--- src/rtl/trig_delay01a.sv ---
// ---------------------------------------------------------------------------
// trig_delay01a
//
// Programmable delay and one-shot pulse generator. It takes the single-cycle
// rising-edge trigger pulse from the camera-debug trigger edge detector.
// Each accepted trigger produces one output pulse of programmable width. The
// pulse starts a programmable number of cycles after the trigger. A trigger
// that arrives while a sequence is running is rejected and counted as a miss.
//
// Configuration macro:
//   TRIG_DELAY01A_MISS_CNT_EN
//     defined   : miss_count is a saturating count of rejected triggers.
//     undefined : miss_count is tied to 0 and no miss-counter logic is built.
//
// Parameters:
//   DLY_W  width of the delay input and of the delay counter
//   WID_W  width of the width input and of the pulse counter
//   CNT_W  width of trig_count and miss_count
//
// Ports:
//   clk        single clock; all logic is on the rising edge
//   reset      synchronous, active-high reset
//   trigger    one-cycle trigger pulse, synchronous to clk
//   enable     gates acceptance of new triggers only
//   delay      cycles from trigger to pulse start, sampled at accept
//   width      pulse length in cycles, sampled at accept (0 acts as 1)
//   cnt_clr    synchronous clear of both counters
//   pulse_out  generated pulse (registered)
//   busy       high while a sequence is in progress (registered)
//   trig_count number of accepted triggers, wraps
//   miss_count number of rejected triggers, saturates
// ---------------------------------------------------------------------------
module trig_delay01a #(
  parameter int DLY_W = 16,
  parameter int WID_W = 16,
  parameter int CNT_W = 16
) (
  input  logic             clk,
  input  logic             reset,
  input  logic             trigger,
  input  logic             enable,
  input  logic [DLY_W-1:0] delay,
  input  logic [WID_W-1:0] width,
  input  logic             cnt_clr,
  output logic             pulse_out,
  output logic             busy,
  output logic [CNT_W-1:0] trig_count,
  output logic [CNT_W-1:0] miss_count
);

  typedef enum logic [1:0] {
    ST_IDLE  = 2'd0,
    ST_DELAY = 2'd1,
    ST_PULSE = 2'd2
  } state_t;

  localparam logic [DLY_W-1:0] DLY_ONE = DLY_W'(1);
  localparam logic [WID_W-1:0] WID_ONE = WID_W'(1);
  localparam logic [CNT_W-1:0] CNT_ONE = CNT_W'(1);

  state_t             state_q,   state_d;
  logic [DLY_W-1:0]   dly_cnt_q, dly_cnt_d;
  logic [WID_W-1:0]   wid_lat_q, wid_lat_d;
  logic [WID_W-1:0]   pls_cnt_q, pls_cnt_d;
  logic               pulse_q,   pulse_d;
  logic               busy_q,    busy_d;
  logic [CNT_W-1:0]   trig_cnt_q, trig_cnt_d;

  logic               accept;
  logic               reject;
  logic [WID_W-1:0]   width_eff;

  // busy_q mirrors "state is not IDLE". Using it for accept/reject keeps
  // these decisions on a single flop output.
  assign accept    = trigger & enable & ~busy_q;
  assign reject    = trigger & enable &  busy_q;

  // A zero width would otherwise never terminate the pulse countdown.
  assign width_eff = (width == '0) ? WID_ONE : width;

  // Next-state logic. The delay and width inputs are only looked at on
  // accept, so mid-sequence changes cannot disturb the running sequence.
  always_comb begin
    state_d   = state_q;
    dly_cnt_d = dly_cnt_q;
    wid_lat_d = wid_lat_q;
    pls_cnt_d = pls_cnt_q;

    case (state_q)
      ST_IDLE: begin
        if (accept) begin
          wid_lat_d = width_eff;
          if (delay == '0) begin
            state_d   = ST_PULSE;
            pls_cnt_d = width_eff;
          end else begin
            state_d   = ST_DELAY;
            dly_cnt_d = delay;
          end
        end
      end

      ST_DELAY: begin
        // Delay counter holds the remaining DELAY cycles, including this one.
        if (dly_cnt_q == DLY_ONE) begin
          state_d   = ST_PULSE;
          pls_cnt_d = wid_lat_q;
        end else begin
          dly_cnt_d = dly_cnt_q - DLY_ONE;
        end
      end

      ST_PULSE: begin
        if (pls_cnt_q == WID_ONE) begin
          state_d = ST_IDLE;
        end else begin
          pls_cnt_d = pls_cnt_q - WID_ONE;
        end
      end

      default: begin
        state_d = ST_IDLE;
      end
    endcase
  end

  // Outputs are decoded from the next state and registered, so pulse_out
  // and busy come straight off flops and cannot glitch.
  always_comb begin
    pulse_d = (state_d == ST_PULSE);
    busy_d  = (state_d != ST_IDLE);
  end

  // Accepted-trigger counter. A clear wins over a simultaneous increment.
  always_comb begin
    trig_cnt_d = trig_cnt_q;
    if (cnt_clr) begin
      trig_cnt_d = '0;
    end else if (accept) begin
      trig_cnt_d = trig_cnt_q + CNT_ONE;
    end
  end

  // Sequencer and accepted-counter registers.
  always_ff @(posedge clk) begin
    if (reset) begin
      state_q    <= ST_IDLE;
      dly_cnt_q  <= '0;
      wid_lat_q  <= '0;
      pls_cnt_q  <= '0;
      pulse_q    <= 1'b0;
      busy_q     <= 1'b0;
      trig_cnt_q <= '0;
    end else begin
      state_q    <= state_d;
      dly_cnt_q  <= dly_cnt_d;
      wid_lat_q  <= wid_lat_d;
      pls_cnt_q  <= pls_cnt_d;
      pulse_q    <= pulse_d;
      busy_q     <= busy_d;
      trig_cnt_q <= trig_cnt_d;
    end
  end

`ifdef TRIG_DELAY01A_MISS_CNT_EN
  logic [CNT_W-1:0] miss_cnt_q, miss_cnt_d;

  // Rejected-trigger counter. It saturates at all-ones so that a stuck
  // trigger line reads as "many" rather than wrapping back to a small value.
  always_comb begin
    miss_cnt_d = miss_cnt_q;
    if (cnt_clr) begin
      miss_cnt_d = '0;
    end else if (reject && (miss_cnt_q != '1)) begin
      miss_cnt_d = miss_cnt_q + CNT_ONE;
    end
  end

  always_ff @(posedge clk) begin
    if (reset) begin
      miss_cnt_q <= '0;
    end else begin
      miss_cnt_q <= miss_cnt_d;
    end
  end

  assign miss_count = miss_cnt_q;
`else
  // Rejected triggers are still ignored by the sequencer. They are just
  // not counted in this build.
  logic unused_reject;
  assign unused_reject = reject;
  assign miss_count    = '0;
`endif

  assign pulse_out  = pulse_q;
  assign busy       = busy_q;
  assign trig_count = trig_cnt_q;

endmodule

--- config.mk ---
export PLATFORM = asap7
export DESIGN_NAME = trig_delay01a
export DESIGN_NICKNAME = d
export VERILOG_FILES = /design/src/rtl/trig_delay01a.sv
export SDC_FILE = /design/constraint.sdc
export NUM_CORES = 1
export LEC_CHECK = 0
export ABC_CLOCK_PERIOD_IN_PS = 466
export BUFFER_PORTS_ARGS = -buffer_cell BUFx4_ASAP7_75t_R
export CAP_MARGIN = 20
export CORE_MARGIN = 1
export CORE_UTILIZATION = 62
export CORNER = TC
export DETAILED_ROUTE_END_ITERATION = 16
export PLACE_DENSITY_LB_ADDON = 0.15
export SYNTH_ARGS = -nofsm -noshare
export SYNTH_HDL_FRONTEND = slang
export SYNTH_SLANG_ARGS = --single-unit
--- constraint.sdc ---
# times in ps, capacitances in fF
create_clock -name clk -period 466 [get_ports clk]
set_input_delay 69.9 -clock clk [delete_from_list [all_inputs] [get_ports clk]]
set_output_delay 69.9 -clock clk [all_outputs]
set_load 3 [all_outputs]
==> impl_results.md <==
- WP data required: roughly 530 ps
- Routed length per instance: between 2 and 2.5 um
- CP Launch Type: flip-flop
- Largest fanout on the critical path: 19
- Post-synth cell types: 39
- Worst vdd ir: 3350 uV
- Fin. Hold Viols: 0
- I/O pins: between 70 and 80
- Syn Inst Count: between 400 and 500
- Min-Delay Path Class: primary input to flip-flop
- RSZ-0062 raised after global routing: false
- Worst r2r dst: pls_cnt_q[5]$_SDFFE_PP0P_
- CTS clk-pin slew, worst paths: about 40 ps
- Most common cell after layout, fill and taps aside: DFFHQNx1
- First-pass GRT wire length: 1990 um
- Worst slew pin tran: between 200 and 250 ps
- Wl on M2: 432 um
- CP endpoint kind: flip-flop
- Crit path time final: approximately 380 ps
- Num CTS Buffers: 9
- Period utilization: between 80% and 90%
- CTS Buffer Depth: 2
- Drt total wl: 1240 um
- Critical path's slowest cell: AO32x1
- Outcome: finished clean
- Ys flop type: DFFHQNx1
- CP Class: flip-flop to flip-flop
- # port buffers: 54
- Vias per cell: ~7.7
- Cts hold-fix bufs: 0
- Fmax: around 2.6 GHz
- Most frequent cells in the layout: DFFHQNx1, BUFx4, INVx1
- Vias in the first global route: between 4000 and 5000
- Setup tns final: 0 ps
- Seq/Total Area, Yosys: roughly a third
- Worst slew margin: 35.1%
- FF-to-FF Start: dly_cnt_q[9]$_SDFFE_PP0P_
- Final Slew Violations: 0
- Clock root cell: BUFx2
- CP Buf/Inv Count: 0
- Nets: ~550
- Setup violations, final: 0
- Yosys warning total: 1
- Clock Skew: approximately 7 ps
- Die area: 140 um2
- P&R area growth vs syn: 12.8%
- Number of max-cap violations: 0
- Worst path depth: 5
- Critical Path Start: dly_cnt_q[9]$_SDFFE_PP0P_
- R2r setup slk: 88 ps
- Setup bufs post-CTS: 0
- Antenna Cells: 0
- Die Ht: 11.8 um
- CP Cell Sequence: AND4x2, AND5x2, AO32x1, NOR2x2, OA211x2
- Iter 0 DRT Violations: approximately 120
- Routability cong.: 0.566
- TritonCTS clock tree: built
- M4 wire len: approximately 140 um
- Crit path max-delay family: simple AND/OR/NAND/NOR gates
- Lkg Pwr: 62.8 nW
- Initial Utilization: about 63%
- CTS H-tree lvls: 3
- Share of cells above drive strength 1: between 30% and 40%
- Largest net degree at the start of global routing: 34
- # resized after CTS: 0
- GRT Total Usage: between 10 and 15%
- Via count: between 4000 and 5000
- Post-synthesis cell area: 60.0 um2
- Die Wd: 11.8 um
- Overall power: ~0.45 mW
- # DRC: 0
- Max stage delay on crit path: 93 ps
- Post-synthesis async set-or-reset flop share: 0%
- Worst Setup EP: pls_cnt_q[5]$_SDFFE_PP0P_
- Seq cells post-synth: 67
- Antenna Violating Nets Remaining: 0
- Routed length on M3: 616 um
- Row Count: 36
- Total grt overflow: 0
- Worst-skew pair later-pin latency: 68 ps
- WP data arrival: ~440 ps
- Core box area: between 90 and 100 um2
- PwrDens: roughly 6600 mW/mm2
- Worst r2r path cells: 5
- DP HPWL: 890 um
- Avg Cell Area, Syn: 0.127 um2
- Clock sink count: between 60 and 70
- First-pass DRT Iterations: 4
-- report_power, final --
part	internal, mW	switching [mW]	total (mW)
clock network	0.0792	0.0720	0.151
registers	0.182	0.0101	0.192
logic	0.0516	0.0522	0.104
-- per-stage QoR --
step / hold WS, ps / util (%) / setup slack [ps] / cell area (um2) / cells
6_report: 24.4 / 71.3 / 88.1 / 67.7 / 591
2_1_floorplan: 59.9 / - / 176 / 60.7 / 486
4_1_cts: 22.6 / 71.3 / 89.7 / 67.7 / 591
3_5_place_dp: 65.3 / 68.7 / 96.4 / 65.3 / 575
5_1_grt: 20.3 / 71.3 / 75.2 / 67.7 / 591
3_3_place_gp: 64.3 / 68.7 / 102 / 65.3 / 575
-- cell type report --
| type | count | area [um2] |
|---|---|---|
| clock inverters | 3 | 0.554 |
| fillers | 464 | 27.3 |
| repair buffers | 60 | 6.04 |
| clock buffers | 13 | 1.85 |
| well taps | 72 | 2.10 |
| tie cells | 16 | 0.700 |
| flip-flops and latches | 67 | 19.5 |
| multi-input cells | 316 | 34.9 |
| inverters | 44 | 1.97 |
-- cell families (layout without fill, tap and decap cells) --
family / count (synthesis) / in the layout / synth area share (%)
buffers and inverters: 87 / 120 / 9.11
flip-flops: 67 / 67 / 32.6
XOR/XNOR: 18 / 18 / 4.81
other: 1 / 16 / 0.0729
AO/OA/AOI/OAI: 128 / 128 / 26.7
AND/OR/NAND/NOR: 170 / 170 / 26.8
-- layer usage --
metal	vias to the layer above	GRT usage [%]	share of wire, %
M7	-	0	0
M6	0	0	0
M5	0	4.04	4.2
M4	69	3.95	11
M3	331	22.3	50
M2	2392	24.0	35
M1	1760	-	-
-- worst min-delay path by stage --
| stage | from | to | slack, ps | cells after the start |
|---|---|---|---|---|
| after global routing | delay[3] | dly_cnt_q[3]$_SDFFE_PP0P_ | 20 | 3 |
| after detailed placement | dly_cnt_q[13]$_SDFFE_PP0P_ | dly_cnt_q[13]$_SDFFE_PP0P_ | 65 | 1 |
| after global placement | dly_cnt_q[3]$_SDFFE_PP0P_ | dly_cnt_q[3]$_SDFFE_PP0P_ | 64 | 1 |
| after floorplan | dly_cnt_q[13]$_SDFFE_PP0P_ | dly_cnt_q[13]$_SDFFE_PP0P_ | 60 | 1 |
| after CTS | delay[3] | dly_cnt_q[3]$_SDFFE_PP0P_ | 23 | 3 |
| final | delay[3] | dly_cnt_q[3]$_SDFFE_PP0P_ | 24 | 3 |
-- worst reg2reg max path: cells and delay by family, from the launching register on --
kind | cells | stage delay (ps)
compound gates | 2 | 138
flops | 1 | 79
simple gates | 3 | 158
-- synth_stat cells, types with 3 or more instances --
library cell / n / share of area [%]
XNOR2x2: 13 / 3.5
NOR2x1: 19 / 2.8
OA21x2: 11 / 1.9
AND3x1: 25 / 3.6
OR4x1: 13 / 2.2
AO221x2: 6 / 1.6
OA211x2: 26 / 5.1
AND5x1: 7 / 1.4
AO21x1: 19 / 2.8
OR3x1: 24 / 3.5
AO221x1: 4 / 0.97
NAND2x1: 29 / 4.2
AOI211x1: 3 / 0.87
AND4x1: 10 / 1.7
BUFx2: 34 / 4.1
INVx1: 43 / 3.1
OA22x2: 3 / 0.73
OAI21x1: 14 / 2.7
AOI221x1: 10 / 3.4
AO22x1: 5 / 1.1
DFFHQNx1: 67 / 33
XOR2x2: 5 / 1.3
AO32x1: 9 / 1.7
OAI22x1: 8 / 1.9
BUFx3: 6 / 0.87
AND2x2: 24 / 3.5
AOI21x1: 8 / 1.6
OR2x2: 9 / 1.3
-- sequential cells by signal, summed over array words and instances, names as in the netlist --
name,flops
wid_lat_q,16
state_q,2
pls_cnt_q,16
trig_count,16
dly_cnt_q,16
busy,1
Power figures use the tool's default switching activity.
